File: src/rtl/srl_fifo_pkg.sv
// Shared sizing constants and helpers for the SRL-backed FIFO.
package srl_fifo_pkg;

  localparam int unsigned SRL_DEPTH = 32;
  localparam int unsigned ADDR_W    = 5;
  localparam int unsigned LEVEL_W   = 6;
  localparam int unsigned CAPACITY  = 33;

  typedef logic [LEVEL_W-1:0] level_t;
  typedef logic [ADDR_W-1:0]  addr_t;

  // Oldest SRL entry sits at count-1; wraps harmlessly to 31 when empty.
  function automatic addr_t oldest_addr(input level_t count);
    return addr_t'(count - level_t'(1));
  endfunction

endpackage

File: src/rtl/SRLC32E.sv
// 32-deep addressable shift register primitive, one data bit wide, no reset.
module SRLC32E import srl_fifo_pkg::*; #(
  parameter bit IS_CLK_INVERTED = 1'b0
) (
  input  logic              CLK,
  input  logic              CE,
  input  logic              D,
  input  logic [ADDR_W-1:0] A,
  output logic              Q,
  output logic              Q31
);

  logic                 clk_int;
  logic [SRL_DEPTH-1:0] sr_q;

  assign clk_int = CLK ^ IS_CLK_INVERTED;

  always_ff @(posedge clk_int) begin
    if (CE) begin
      sr_q <= {sr_q[SRL_DEPTH-2:0], D};
    end
  end

  assign Q   = sr_q[A];
  assign Q31 = sr_q[SRL_DEPTH-1];

endmodule

File: src/rtl/srl_fifo.sv
// FIFO of 32 SRL entries plus a registered output word; capacity 33.
module srl_fifo import srl_fifo_pkg::*; #(
  parameter int unsigned WIDTH           = 8,
  parameter bit          IS_CLK_INVERTED = 1'b0
) (
  input  logic               CLK,
  input  logic               RST_N,
  input  logic               WR_VALID,
  output logic               WR_READY,
  input  logic [WIDTH-1:0]   WR_DATA,
  output logic               RD_VALID,
  input  logic               RD_READY,
  output logic [WIDTH-1:0]   RD_DATA,
  output logic [LEVEL_W-1:0] LEVEL
);

  logic             clk_int;
  logic             push;
  logic             pop;
  logic             load;
  addr_t            srl_addr;
  logic [WIDTH-1:0] srl_q;
  logic [WIDTH-1:0] unused_q31;

  level_t           srl_count_q, srl_count_d;
  level_t           level_q, level_d;
  logic             rd_valid_q, rd_valid_d;
  logic             wr_ready_q, wr_ready_d;
  logic [WIDTH-1:0] rd_data_q, rd_data_d;

  assign clk_int  = CLK ^ IS_CLK_INVERTED;
  assign srl_addr = oldest_addr(srl_count_q);

  for (genvar i = 0; i < WIDTH; i++) begin : g_bit
    SRLC32E #(
      .IS_CLK_INVERTED(IS_CLK_INVERTED)
    ) u_srl (
      .CLK(CLK),
      .CE (push),
      .D  (WR_DATA[i]),
      .A  (srl_addr),
      .Q  (srl_q[i]),
      .Q31(unused_q31[i])
    );
  end

  always_comb begin
    push        = WR_VALID && wr_ready_q;
    pop         = rd_valid_q && RD_READY;
    // Refill the output word whenever it is empty or being consumed this edge.
    load        = (srl_count_q != '0) && (!rd_valid_q || pop);
    srl_count_d = srl_count_q + level_t'(push) - level_t'(load);
    rd_data_d   = rd_data_q;
    rd_valid_d  = rd_valid_q;
    if (load) begin
      rd_data_d  = srl_q;
      rd_valid_d = 1'b1;
    end else if (pop) begin
      rd_valid_d = 1'b0;
    end
    level_d    = srl_count_d + level_t'(rd_valid_d);
    wr_ready_d = srl_count_d < level_t'(SRL_DEPTH);
  end

  always_ff @(posedge clk_int or negedge RST_N) begin
    if (!RST_N) begin
      srl_count_q <= '0;
      level_q     <= '0;
      rd_valid_q  <= 1'b0;
      wr_ready_q  <= 1'b0;
      rd_data_q   <= '0;
    end else begin
      srl_count_q <= srl_count_d;
      level_q     <= level_d;
      rd_valid_q  <= rd_valid_d;
      wr_ready_q  <= wr_ready_d;
      rd_data_q   <= rd_data_d;
    end
  end

  assign WR_READY = wr_ready_q;
  assign RD_VALID = rd_valid_q;
  assign RD_DATA  = rd_data_q;
  assign LEVEL    = level_q;

  a_count_bound: assert property (@(posedge clk_int) disable iff (!RST_N)
    srl_count_q <= level_t'(SRL_DEPTH));
  a_level_bound: assert property (@(posedge clk_int) disable iff (!RST_N)
    level_q <= level_t'(CAPACITY));

endmodule
File: config.mk
export PLATFORM = ihp-sg13g2
export DESIGN_NAME = srl_fifo
export DESIGN_NICKNAME = d
export VERILOG_FILES = /design/src/rtl/srl_fifo_pkg.sv /design/src/rtl/SRLC32E.sv /design/src/rtl/srl_fifo.sv
export SDC_FILE = /design/constraint.sdc
export NUM_CORES = 1
export LEC_CHECK = 0
export BUFFER_PORTS_ARGS = -buffer_cell sg13g2_buf_2
export CAP_MARGIN = 20
export CORE_ASPECT_RATIO = 0.7
export CORE_MARGIN = 30
export CORE_UTILIZATION = 30
export DETAILED_ROUTE_END_ITERATION = 12
export PLACE_DENSITY = 0.45
export SYNTH_ARGS = -nofsm -noshare
export SYNTH_HDL_FRONTEND = slang
export SYNTH_SLANG_ARGS = --single-unit
File: constraint.sdc
create_clock -name CLK -period 1.68 [get_ports CLK]
set_clock_uncertainty 0.05 [all_clocks]
set_input_delay 0.084 -clock CLK [delete_from_list [all_inputs] [get_ports CLK]]
set_output_delay 0.084 -clock CLK [all_outputs]
set_load 0.005 [all_outputs]
Word-level counts from Yosys, hierarchy flattened
Cells that the tools add are included.
Storage, ports and cells
  memory bits (read-only): 0
  bits in latches: 0
  bits of input ports: 12
  memory bits (writable): 0
  output and inout bits: 16
  memories: 0
  flip-flop bits (word level): 278
Cells by class
  equality and inequality tests: 0
  order comparisons: 2
  muxes and demuxes: 18
  shift operators: 0
  divide/modulo/power cells: 0
  reductions and logical operators: 6
  add/sub/neg operators: 4
  bitwise logic cells: 0
  $mul: 0
Operator list (count)
  binary-select mux 1 bit (select 5 bit): 8
  adder 6 x 1 -> 6 bit: 2
  two-way mux 1 bit: 10
  less-than comparator 5 x 6 -> 1 bit (second input constant): 1
  less-than comparator 6 bit (second input constant): 1
  nonzero test 6 bit: 1
  subtractor 6 x 1 -> 6 bit: 1
  subtractor 5 x 1 -> 5 bit (second input constant): 1
  logical AND 1 bit: 3
  logical NOT 1 bit: 1
  logical OR 1 bit: 1

Depth between registers and ports, before layout
Gate-level depths: netlist of run 1.
  word-level depth: 5
  mapped depth: 10
  gate-level depth less buffers: 6

By module
From an unflattened synthesis of run 1, not the netlist that was laid out.
Unflattened totals
  cell total of the unflattened synthesis: 1032
  area total of the unflattened synthesis: 24866.3 µm²
Modules (own cells, without submodules)
  SRLC32E: area each 2845.0 µm², cells an instance 116, seq. area each 1567.6 µm², times used 8
  srl_fifo: area each 2106.4 µm², cells an instance 104, seq. area each 1077.8 µm², times used 1

Worst setup path before layout of run 1
No wires, ideal clock.
  kind: register to register
  start: register srl_count_q[1]
  end: register rd_data_q[2], in the netlist RD_DATA[2]
  setup slack: 0.312 ns
  buffers on the path: 2
  data arrival time: 1.197 ns
  cell stages (with the launch flop): 8
  required time: 1.508 ns
  cell sequence: dfrbpq_1 buf_8 nor4_2 xnor2_1 buf_8 mux4_1 mux2_1 mux2_1
On the way
  longest elaborated chain between the ends: 3
  elaborated cells between the ends (all ways): 5
RTL lines
  start, declared: RTL line srl_fifo.sv:25  | level_t srl_count_q, srl_count_d;
  start signal, assigned: RTL line srl_fifo.sv:73  | srl_count_q <= srl_count_d;
  subtractor 5 x 1 -> 5 bit: RTL line srl_fifo_pkg.sv:14  | return addr_t'(count - level_t'(1));
  binary-select mux 1 bit (select 5 bit): RTL line SRLC32E.sv:24  | assign Q = sr_q[A];
  two-way mux 1 bit (implied by the code): RTL line SRLC32E.sv:24
  end signal, assigned: RTL line srl_fifo.sv:77  | rd_data_q <= rd_data_d;
  end, declared: RTL line srl_fifo.sv:29  | logic [WIDTH-1:0] rd_data_q, rd_data_d;
Several ways; a longest one is shown, not always the timed one. The select of a mux whose other input is x is not followed.
A chain may end at the register's enable or synchronous reset.

Worst setup path after layout of run 1
  start: register srl_count_q[0]
  end: register rd_data_q[1], in the netlist RD_DATA[1]
The elaborated chain is that of the path after synthesis.

==> results of run 1 <==
-- routing by layer --
metal,part of all wire,GRT usage,vias to the layer above
Metal3,0.52,0.09680,50
Metal1,-,-,4392
Metal2,0.48,0.1085,3679
Metal5,0.00011,0,-
Metal4,0.0058,0,2
-- state kept, by name (all words and copies together), names as in the netlist --
register,count
g_bit.u_srl.sr_q,256
RD_DATA,8
LEVEL,6
srl_count_q,6
RD_VALID,1
WR_READY,1
-- what timing repair did --
item | CTS | global route
resized for setup | 0 | 3
hold buffers | 10 | 0
endpoints found under the setup margin | 0 | 1
endpoints found under the hold margin | 11 | 0
-- cells by family (layout without fill, tap and decap cells) --
| family | after synthesis | after routing | synth area share |
|---|---|---|---|
| other | 1 | 256 | 0.0003067 |
| muxes | 297 | 297 | 0.2615 |
| AOI/OAI and AO/OA | 124 | 124 | 0.05472 |
| DFF | 278 | 278 | 0.5756 |
| and+or+nand+nor | 161 | 161 | 0.05920 |
| xor gates and xnor gates | 17 | 17 | 0.01043 |
| buffers and inverters | 103 | 259 | 0.03827 |
-- power by group through the flow --
stage | sequential, µW | combinational (µW) | clock (µW)
floorplan | 13800 | 6430 | 0
CTS | 14400 | 8650 | 6450
detailed placement | 14400 | 8570 | 0
global route | 14600 | 9340 | 6690
finish | 14300 | 8500 | 6330
global placement | 14500 | 8560 | 0
-- worst max-delay path by stage --
stage | slack (ns) | cells past startpoint | endpoint | startpoint
3_3_place_gp | 0.16 | 8 | RD_DATA[4] | srl_count_q[1]
5_1_grt | 0.04 | 8 | RD_DATA[7] | srl_count_q[0]
6_report | 0.14 | 9 | RD_DATA[1] | srl_count_q[0]
2_1_floorplan | 0.31 | 7 | RD_DATA[2] | srl_count_q[1]
3_5_place_dp | 0.12 | 8 | RD_DATA[4] | srl_count_q[1]
4_1_cts | 0.1 | 8 | RD_DATA[4] | srl_count_q[1]
-- final cells by class --
class                           count  share of cell area
Multi-Input combinational cell    599              0.3181
Clock buffer                       49             0.07740
Timing Repair Buffer              184             0.06053
Tie cell                          256             0.06470
Sequential cell                   278              0.4743
Inverter                           25            0.004739
Clock inverter                      1           0.0002527
-- critical path: stages (launching register included) --
cell      delay (ns)
dfrbpq_1        0.20
buf_4           0.14
buf_1           0.10
and2_1          0.19
buf_2           0.21
a22oi_1         0.08
or2_1           0.15
a21oi_1         0.13
o21ai_1         0.07
o21ai_1         0.09
-- stage by stage --
| step | worst slack (ns) | std cells |
|---|---|---|
| 2_1_floorplan | 0.3116 | 1236 |
| 3_3_place_gp | 0.1559 | 1332 |
| 3_5_place_dp | 0.1163 | 1332 |
| 4_1_cts | 0.09909 | 1392 |
| 5_1_grt | 0.03561 | 1392 |
| 6_report | 0.1447 | 1392 |
-- cell usage in the layout, fill, tap and decap left out, types with 7 or more instances in the layout --
master and instances:
nand3_1 14, dfrbpq_1 278, inv_1 25, nand2_1 49
mux2_1 257, nor4_1 9, a21oi_1 26, a22oi_1 23
xnor2_1 15, buf_2 54, buf_4 7, buf_8 10
buf_16 49, mux4_1 40, nand2b_1 18, o21ai_1 47
buf_1 103, a221oi_1 15, tiehi 256, dlygate4sd3_1 10
a21o_1 13, nor2_1 27, and2_1 10
==> summary.md, run 1 <==
| Metric | Value |
|---|---|
| Total global-route track usage | `0.05116` |
| 1st-iter DRT viols | `228` |
| Slew HR | `0.8618` |
| Clk slew on worst S/H paths | `roughly 0.030 ns` |
| Netlist cell types | `35` |
| Num CTS Buffers | `44` |
| Worst Max-Slew Pin Slew | `0.3464 ns` |
| Worst Path Arrival | `around 1.6 ns` |
| Final slew viol count | `0` |
| Dominant cells by area after synthesis | `dfrbpq_1 58%, mux2_1 20%, mux4_1 6.4%` |
| Core area | `0.07852 mm²` |
| Global-route wire length before repair | `67.76 mm` |
| Sequential power share | `0.491` |
| Antenna violations before repair | `0` |
| Fillers | `between 4000 and 5000` |
| F_max | `651.3 MHz` |
| Post-detail-place hpwl | `33.63 mm` |
| Sum of routed wire segments on Metal2 | `21.27 mm` |
| Clock power frac | `0.217` |
| IO Count | `28` |
| Final Hold Viols | `0` |
| Worst R2R Setup Slack | `0.14 ns` |
| Total routed wirelength | `44.44 mm` |
| Setup Crit Path Kind | `reg2reg` |
| Maximum clock path buffer count | `3` |
| Final net count | `1400` |
| Clk root buf | `buf_16` |
| Design area | `0.02871 mm²` |
| Clock latency on the worst-skew pair | `0.27 ns` |
| Int Pwr | `21960 µW` |
| Initial Util | `0.3013` |
| DIE WIDTH | `395.7 µm` |
| Rows | `62` |
| Final core occ | `0.3657` |
| Final setup vio count | `0` |
| Vias per cell | `5.835` |
| Wire per inst | `31.93 µm` |
| Share of layout cells above drive strength 1 | `0.09195` |
| DRC viols | `0` |
| Cell leakage power | `3.288 µW` |
| Final period util | `0.9139` |
| Port bufs | `27` |
| Metal4 routed WL | `258 µm` |
| Pre-antenna DRT Iters | `4` |
| Via count | `8123` |
| Sequential area share after synthesis | `0.5756` |
| Min-delay src | `g_bit[5].u_srl.sr_q[13]` |
| Hold_ws | `between 0.2 and 0.25 ns` |
| Die area | `0.1167 mm²` |
| Area grow syn2layout | `21.36%` |
| Dpl cell area | `0.02631 mm²` |
| Synth warn | `1` |
| # Taps | `0` |
| CTS tree | `done` |
| Setup bufs post-CTS | `0` |
| Setup crit start kind | `register` |
| Setup TNS | `0 ns` |
| Synth top cells by count | `278 x dfrbpq_1, 257 x mux2_1, 49 x nand2_1, 47 x o21ai_1, 44 x buf_1` |
| Yosys reg bits | `278` |
| RSZ-0062 raised after global routing | `false` |
| Crit Reg-Reg Endpoint | `RD_DATA[1]` |
| Post-DRT Antenna Nets | `0` |
| Critical Path End Type | `register` |
| Cells after Synth | `~980` |
| Synth Cell Area | `0.02366 mm²` |
| Ys flop type | `dfrbpq_1` |
| Multi-input gate area in the final layout | `0.009134 mm²` |
| Syn avg cell area | `24.12 µm²` |
| Max_cap viols | `0` |
| Hold crit path type | `reg2reg` |
| Critical Path RT | `around 1.8 ns` |
| Vias in the first global route | `9188` |
| Max-fanout violation count | `0` |
| Grt total ovfl | `0` |
| Largest net degree at the start of global routing | `9` |
| Min-Delay Path Depth | `2` |
| Antenna Cells | `0` |
| Synth top area share | `0.5756` |
| Total Power | `between 20000 and 30000 µW` |
| Status | `finished clean` |
| R2R Path Start | `srl_count_q[0]` |
| FF+latch area | `0.01362 mm²` |
| Crit path time final | `1.535 ns` |
| Maximum vdd drop | `9.727 mV` |
| GP Congestion | `0.4581` |
| Metal3 WL | `22.90 mm` |
| Clock Sinks | `278` |
| Most common cell in the netlist | `dfrbpq_1` |
| Post-synth top area cell | `dfrbpq_1` |
| P per Cell Area | `approximately 1000 mW/mm²` |
| Hold endpoint | `g_bit[5].u_srl.sr_q[13]` |
| Worst r2r path cells | `9` |
| Comb power frac | `0.292` |
| Switching share of power | `0.2461` |
| Die H | `around 290 µm` |
| Crit path max fanout | `8` |
| Switch Pwr | `7168 µW` |
| H-tree levels | `3` |
Power figures use the tool's default switching activity.
==> run 2, diff against run 1 <==
Clock period 1.68 ns to 1.6 ns, I/O delays scaled along.
==> run 2 against run 1 <==
Against the previous run:
- critical endpoint is now RD_DATA[4]
- sequential share of layout area fell by 0.26 points
- largest power group unchanged
- first-iteration DRC count rose by 5.7%
- routed wire length fell by 1.4%
- largest cell class unchanged
- combinational power rose by 7.1%
- clock power rose by 4.9%
- sequential cell count did not move
- core utilization rose by 0.20 points
- final cell count rose by 0.72%
- design area rose by 0.55%
- fmax rose by 1.9%
==> summary.md, run 2 (synthesis results as in run 1) <==
| Metric | Value |
|---|---|
| RSZ-0062 raised after global routing | `false (unchanged)` |
| Slew HR | `0.8850 (was 0.8618)` |
| Vias per cell | `5.739 (was 5.835)` |
| Int Pwr | `23210 µW (was 21960 µW)` |
| Area grow syn2layout | `22.02% (was 21.36%)` |
| GP Congestion | `0.4580 (was 0.4581)` |
| Global-route wire length before repair | `65.56 mm (was 67.76 mm)` |
| Antenna violations before repair | `0 (unchanged)` |
| Share of layout cells above drive strength 1 | `0.1013 (was 0.09195)` |
| Crit path time final | `1.507 ns (was 1.535 ns)` |
| P per Cell Area | `1064 mW/mm² (was 1014 mW/mm²)` |
| Clk root buf | `buf_16 (unchanged)` |
| Final setup vio count | `0 (unchanged)` |
| Sequential power share | `0.488 (was 0.491)` |
| Die H | `295.0 µm (unchanged)` |
| Vias in the first global route | `9024 (was 9188)` |
| F_max | `663.4 MHz (was 651.3 MHz)` |
| Setup crit start kind | `register (unchanged)` |
| Worst Max-Slew Pin Slew | `0.2883 ns (was 0.3464 ns)` |
| Final period util | `0.9421 (was 0.9139)` |
| Status | `finished clean (unchanged)` |
| Design area | `0.02887 mm² (was 0.02871 mm²)` |
| Post-DRT Antenna Nets | `0 (unchanged)` |
| 1st-iter DRT viols | `241 (was 228)` |
| Core area | `0.07852 mm² (unchanged)` |
| Worst Path Arrival | `1.60 ns (was 1.63 ns)` |
| # Taps | `0 (unchanged)` |
| Setup Crit Path Kind | `reg2reg (unchanged)` |
| Maximum vdd drop | `9.470 mV (was 9.727 mV)` |
| Total global-route track usage | `0.04939 (was 0.05116)` |
| Max FFs per register | `256 (unchanged)` |
| Largest net degree at the start of global routing | `9 (unchanged)` |
| Switching share of power | `0.2442 (was 0.2461)` |
| Comb power frac | `0.296 (was 0.292)` |
| Hold crit path type | `in2reg (was reg2reg)` |
| GR peak layer | `Metal2 (unchanged)` |
| Clock power frac | `0.216 (was 0.217)` |
| Crit path max fanout | `8 (unchanged)` |
| Hold_ws | `0.09065 ns (was 0.2452 ns)` |
| Antenna Cells | `0 (unchanged)` |
| Max_cap viols | `0 (unchanged)` |
| Fillers | `4805 (was 4849)` |
| Metal2 usage | `0.1034 (was 0.1085)` |
| Clk slew on worst S/H paths | `0.03 ns (about the same)` |
| DRC viols | `0 (unchanged)` |
| Num CTS Buffers | `44 (unchanged)` |
| Clock Sinks | `278 (unchanged)` |
| GR Layer Usage Metal3 | `0.09455 (was 0.09680)` |
| Dpl cell area | `0.02639 mm² (was 0.02631 mm²)` |
| Via count | `8046 (was 8123)` |
| Port bufs | `27 (unchanged)` |
| DIE WIDTH | `395.7 µm (unchanged)` |
| Final Hold Viols | `0 (unchanged)` |
| Most common cell after layout, fill and taps aside | `dfrbpq_1 (unchanged)` |
| Final slew viol count | `0 (unchanged)` |
| Initial Util | `0.3013 (unchanged)` |
| Post-detail-place hpwl | `33.06 mm (was 33.63 mm)` |
| Switch Pwr | `7500 µW (was 7168 µW)` |
| Critical Path End Type | `register (unchanged)` |
| Wire per inst | `31.24 µm (was 31.93 µm)` |
| Metal4 Use GR | `0 (unchanged)` |
| Grt total ovfl | `0 (unchanged)` |
| Pre-antenna DRT Iters | `4 (unchanged)` |
| Critical Path RT | `1.70 ns (was 1.77 ns)` |
| Maximum clock path buffer count | `3 (unchanged)` |
| Largest Register | `g_bit.u_srl.sr_q (unchanged)` |
| CTS tree | `done (unchanged)` |
| Total Power | `30710 µW (was 29130 µW)` |
| H-tree levels | `3 (unchanged)` |
| Final net count | `1410 (was 1400)` |
| Rows | `62 (unchanged)` |
| IO Count | `28 (unchanged)` |
| Commonest cells after routing, fill and taps aside | `278 x dfrbpq_1, 257 x mux2_1, 256 x tiehi (unchanged)` |
| Cell leakage power | `3.290 µW (was 3.288 µW)` |
| Die area | `0.1167 mm² (unchanged)` |
| Total routed wirelength | `43.80 mm (was 44.44 mm)` |
| Max-fanout violation count | `0 (unchanged)` |
| Clock latency on the worst-skew pair | `0.28 ns (was 0.27 ns)` |
[run 2: per-layer routing]
| layer | up-vias | wire (µm) |
|---|---|---|
| Metal5 | - | 18 |
| Metal1 | 4391 | - |
| Metal2 | 3566 | 20940 |
| Metal4 | 6 | 490 |
| Metal3 | 83 | 22350 |
[run 2: final cells by class]
| class | count | area, µm² | area share |
|---|---|---|---|
| clock inverters | 1 | 7.258 | 0.0002514 |
| tie cells | 256 | 1858 | 0.06435 |
| multi-input cells | 599 | 9130 | 0.3162 |
| clock buffers | 49 | 2223 | 0.07698 |
| flip-flops and latches | 278 | 13620 | 0.4717 |
| repair buffers | 194 | 1900 | 0.06580 |
| inverters | 25 | 136.1 | 0.004713 |
[run 2: worst paths after layout]
check / depth (start not counted) / slack (ns) / start / end
min in group asynchronous: 2 / 0.36 / RST_N / RD_DATA[1]
max in group asynchronous: 3 / 0.78 / RST_N / RD_DATA[3]
max reg2reg: 10 / 0.09 / srl_count_q[1] / RD_DATA[4]
max: 10 / 0.09 / srl_count_q[1] / RD_DATA[4]
min: 3 / 0.09 / RD_READY / RD_VALID
min reg2reg: 2 / 0.24 / g_bit[0].u_srl.sr_q[19] / g_bit[0].u_srl.sr_q[20]
[run 2: repair_timing]
action                                  in CTS  in global routing
setup buffers                                1                  4
gates resized for setup                      3                  7
hold buffers                                 9                  0
cloned                                       0                  0
endpoints found under the setup margin       8                  7
pin swaps                                    1                  3
endpoints found under the hold margin       11                  0
[run 2: worst max-delay path, cell delays in order (launching register included)]
cell and delay (ns):
dfrbpq_1 0.21, buf_8 0.10, buf_8 0.07, buf_8 0.09, buf_16 0.09, mux4_1 0.27, a21o_1 0.13, o21ai_1 0.04
a22oi_1 0.09, a221oi_1 0.16, a21oi_1 0.08
[run 2: metrics by stage]
step / cells / utilization / worst slack [ns] / TNS (ns)
after floorplan: 1236 / - / 0.2316 / 0
after global placement: 1336 / 0.3359 / -0.01942 / -0.02988
after detailed placement: 1338 / 0.3361 / -0.1787 / -0.8796
after CTS: 1398 / 0.3666 / 0.009312 / 0
after global routing: 1402 / 0.3677 / 0.003658 / 0
final: 1402 / 0.3677 / 0.09263 / 0
[run 2: power groups by stage]
stage | combinational, µW | sequential [µW] | clock, µW
CTS | 9190 | 15100 | 6760
detailed placement | 9100 | 15100 | 0
global placement | 9080 | 15200 | 0
finish | 9100 | 15000 | 6640
global route | 9970 | 15300 | 7000
floorplan | 6750 | 14500 | 0
==> run 3, diff against run 2 <==
Settings changed: SETUP_SLACK_MARGIN set to 0.15.
==> run 3 against run 2 <==
Against the previous run:
- design area is 1.5% higher
- fmax increased by 5.9%
- routed wire length is 0.44% higher
- critical endpoint is now RD_DATA[7]
- largest cell class unchanged
==> summary.md, run 3 (synthesis results as in run 1) <==
| Metric | Value |
|---|---|
| Status | `finished clean (unchanged)` |
| Clock power frac | `0.212 (was 0.216)` |
| H-tree levels | `3 (unchanged)` |
| Most common cell after layout, fill and taps aside | `dfrbpq_1 (unchanged)` |
| Total Power | `31260 µW (was 30710 µW)` |
| Core area | `0.07852 mm² (unchanged)` |
| Final Hold Viols | `0 (unchanged)` |
| Vias in the first global route | `9055 (was 9024)` |
| CTS tree | `done (unchanged)` |
| Pre-CTS setup slack | `-0.1787 ns (unchanged)` |
| Worst Max-Slew Pin Slew | `0.2715 ns (was 0.2883 ns)` |
| Global-route wire length before repair | `65.68 mm (was 65.56 mm)` |
| Post-DRT Antenna Nets | `0 (unchanged)` |
| Worst r2r path cells | `8 (was 10)` |
| Final core occ | `0.3733 (was 0.3677)` |
| Die H | `295.0 µm (unchanged)` |
| F_max | `702.7 MHz (was 663.4 MHz)` |
| Clk root buf | `buf_16 (unchanged)` |
| GP Congestion | `0.4580 (unchanged)` |
| Max_cap viols | `0 (unchanged)` |
| Via count | `8092 (was 8046)` |
| Clock latency on the worst-skew pair | `0.28 ns (about the same)` |
| Antenna violations before repair | `0 (unchanged)` |
| Worst setup margin | `0.1769 ns (was 0.09263 ns)` |
| DRC viols | `0 (unchanged)` |
| Largest net degree at the start of global routing | `9 (unchanged)` |
| Initial Util | `0.3013 (unchanged)` |
| Antenna Cells | `0 (unchanged)` |
| Critical Path RT | `1.69 ns (was 1.70 ns)` |
| # Taps | `0 (unchanged)` |
| Worst setup startpoint | `srl_count_q[1] (unchanged)` |
| Final net count | `1424 (was 1410)` |
| Area grow syn2layout | `23.89% (was 22.02%)` |
| Cell leakage power | `3.273 µW (was 3.290 µW)` |
| Post-detail-place hpwl | `33.06 mm (unchanged)` |
| Commonest cells after routing, fill and taps aside | `276 x dfrbpq_1, 256 x tiehi, 255 x mux2_1 (was 278 x dfrbpq_1, 257 x mux2_1, 256 x tiehi)` |
| Crit path to | `RD_DATA[7] (was RD_DATA[4])` |
| Port bufs | `27 (unchanged)` |
| Die area | `0.1167 mm² (unchanged)` |
| Total routed wirelength | `43.99 mm (was 43.80 mm)` |
| Clk slew on worst S/H paths | `0.02 ns (was 0.03 ns)` |
| 1st-iter DRT viols | `230 (was 241)` |
| IO Count | `28 (unchanged)` |
| Rows | `62 (unchanged)` |
| Comb power frac | `0.308 (was 0.296)` |
| Sequential power share | `0.480 (was 0.488)` |
| R2R Path Start | `srl_count_q[1] (unchanged)` |
| Switch Pwr | `7624 µW (was 7500 µW)` |
| Fillers | `4788 (was 4805)` |
| Total global-route track usage | `0.04947 (was 0.04939)` |
| Hold crit path type | `in2reg (unchanged)` |
| RSZ-0062 raised after global routing | `true (was false)` |
| Max-fanout violation count | `0 (unchanged)` |
| Max FFs per register | `256 (unchanged)` |
| Wire per inst | `31.07 µm (was 31.24 µm)` |
| Worst Path Arrival | `1.51 ns (was 1.60 ns)` |
| Num CTS Buffers | `44 (unchanged)` |
| Setup TNS | `0 ns (unchanged)` |
| P per Cell Area | `1066 mW/mm² (was 1064 mW/mm²)` |
| Maximum clock path buffer count | `3 (unchanged)` |
| Final slew viol count | `0 (unchanged)` |
| DIE WIDTH | `395.7 µm (unchanged)` |
| Maximum vdd drop | `17.15 mV (was 9.470 mV)` |
| Final setup vio count | `0 (unchanged)` |
| Setup Crit Path Kind | `reg2reg (unchanged)` |
| Final period util | `0.8895 (was 0.9421)` |
| Crit Reg-Reg Endpoint | `RD_DATA[7] (was RD_DATA[4])` |
| Switching share of power | `0.2439 (was 0.2442)` |
| Slew HR | `0.8917 (was 0.8850)` |
| Pre-antenna DRT Iters | `4 (unchanged)` |
| Grt total ovfl | `0 (unchanged)` |
| Worst R2R Setup Slack | `0.18 ns (was 0.09 ns)` |
| Share of layout cells above drive strength 1 | `0.1250 (was 0.1013)` |
| Int Pwr | `23630 µW (was 23210 µW)` |
| Min-Delay Path Depth | `3 (unchanged)` |
| Clock Sinks | `278 (unchanged)` |
| Largest Register | `g_bit.u_srl.sr_q (unchanged)` |
| Crit path time final | `1.423 ns (was 1.507 ns)` |
| Crit path max fanout | `8 (unchanged)` |
| Critical Path End Type | `register (unchanged)` |
| Vias per cell | `5.715 (was 5.739)` |
| Setup crit start kind | `register (unchanged)` |
[run 3: worst min path at each step]
stage | start | endpoint | slack [ns]
floorplan | RST_N | LEVEL[0] | 0.13
global placement | WR_DATA[0] | g_bit[0].u_srl.sr_q[0] | 0.22
detailed placement | WR_DATA[4] | g_bit[4].u_srl.sr_q[0] | 0.22
CTS | RD_READY | RD_VALID | 0.04
global route | RD_READY | RD_VALID | 0.05
finish | RD_READY | RD_VALID | 0.09
[run 3: area by class of cell]
class | instances | area, µm² | area share
sequential | 278 | 13620 | 0.4647
multi-input combinational | 599 | 9174 | 0.3130
timing repair buffer | 208 | 2292 | 0.07818
clock buffer | 49 | 2223 | 0.07582
tie | 256 | 1858 | 0.06338
inverter | 25 | 137.9 | 0.004704
clock inverter | 1 | 7.258 | 0.0002476
[run 3: metrics by stage]
| step | area [µm²] | hold slack (ns) | std cells |
|---|---|---|---|
| after floorplan | 25510 | 0.1270 | 1236 |
| final | 29310 | 0.09310 | 1416 |
| after detailed placement | 26390 | 0.2220 | 1338 |
| after CTS | 28960 | 0.03877 | 1405 |
| after global placement | 26380 | 0.2215 | 1336 |
| after global routing | 29310 | 0.05368 | 1416 |
[run 3: critical path, cell delays in order, from the launching register on]
cell and delay [ns]:
dfrbpq_2 0.20, buf_8 0.09, buf_16 0.07, buf_16 0.07, buf_1 0.18, mux4_1 0.28, mux2_1 0.12, a221oi_1 0.14
a22oi_1 0.08
[run 3: timing repair]
action,4_1_cts,5_1_grt
endpoints found under the hold margin,11,0
pin swaps,5,14
hold buffers,9,0
setup buffers,8,11
gates resized for setup,20,49
setup endpoints to repair,10,23
[run 3: power by group through the flow]
stage	Combinational (µW)	Sequential (µW)	Clock, µW
floorplan	6750	14500	0
global placement	9080	15200	0
detailed placement	9100	15100	0
CTS	9370	15100	6760
global route	10500	15300	7000
finish	9620	15000	6640
[run 3: per-layer routing]
layer / vias up / track usage / routed length [µm]
Metal2: 3596 / 0.1036 / 21200
Metal1: 4418 / - / -
Metal4: 0 / 0 / 372
Metal3: 78 / 0.09464 / 22420
Metal5: - / 0 / 0
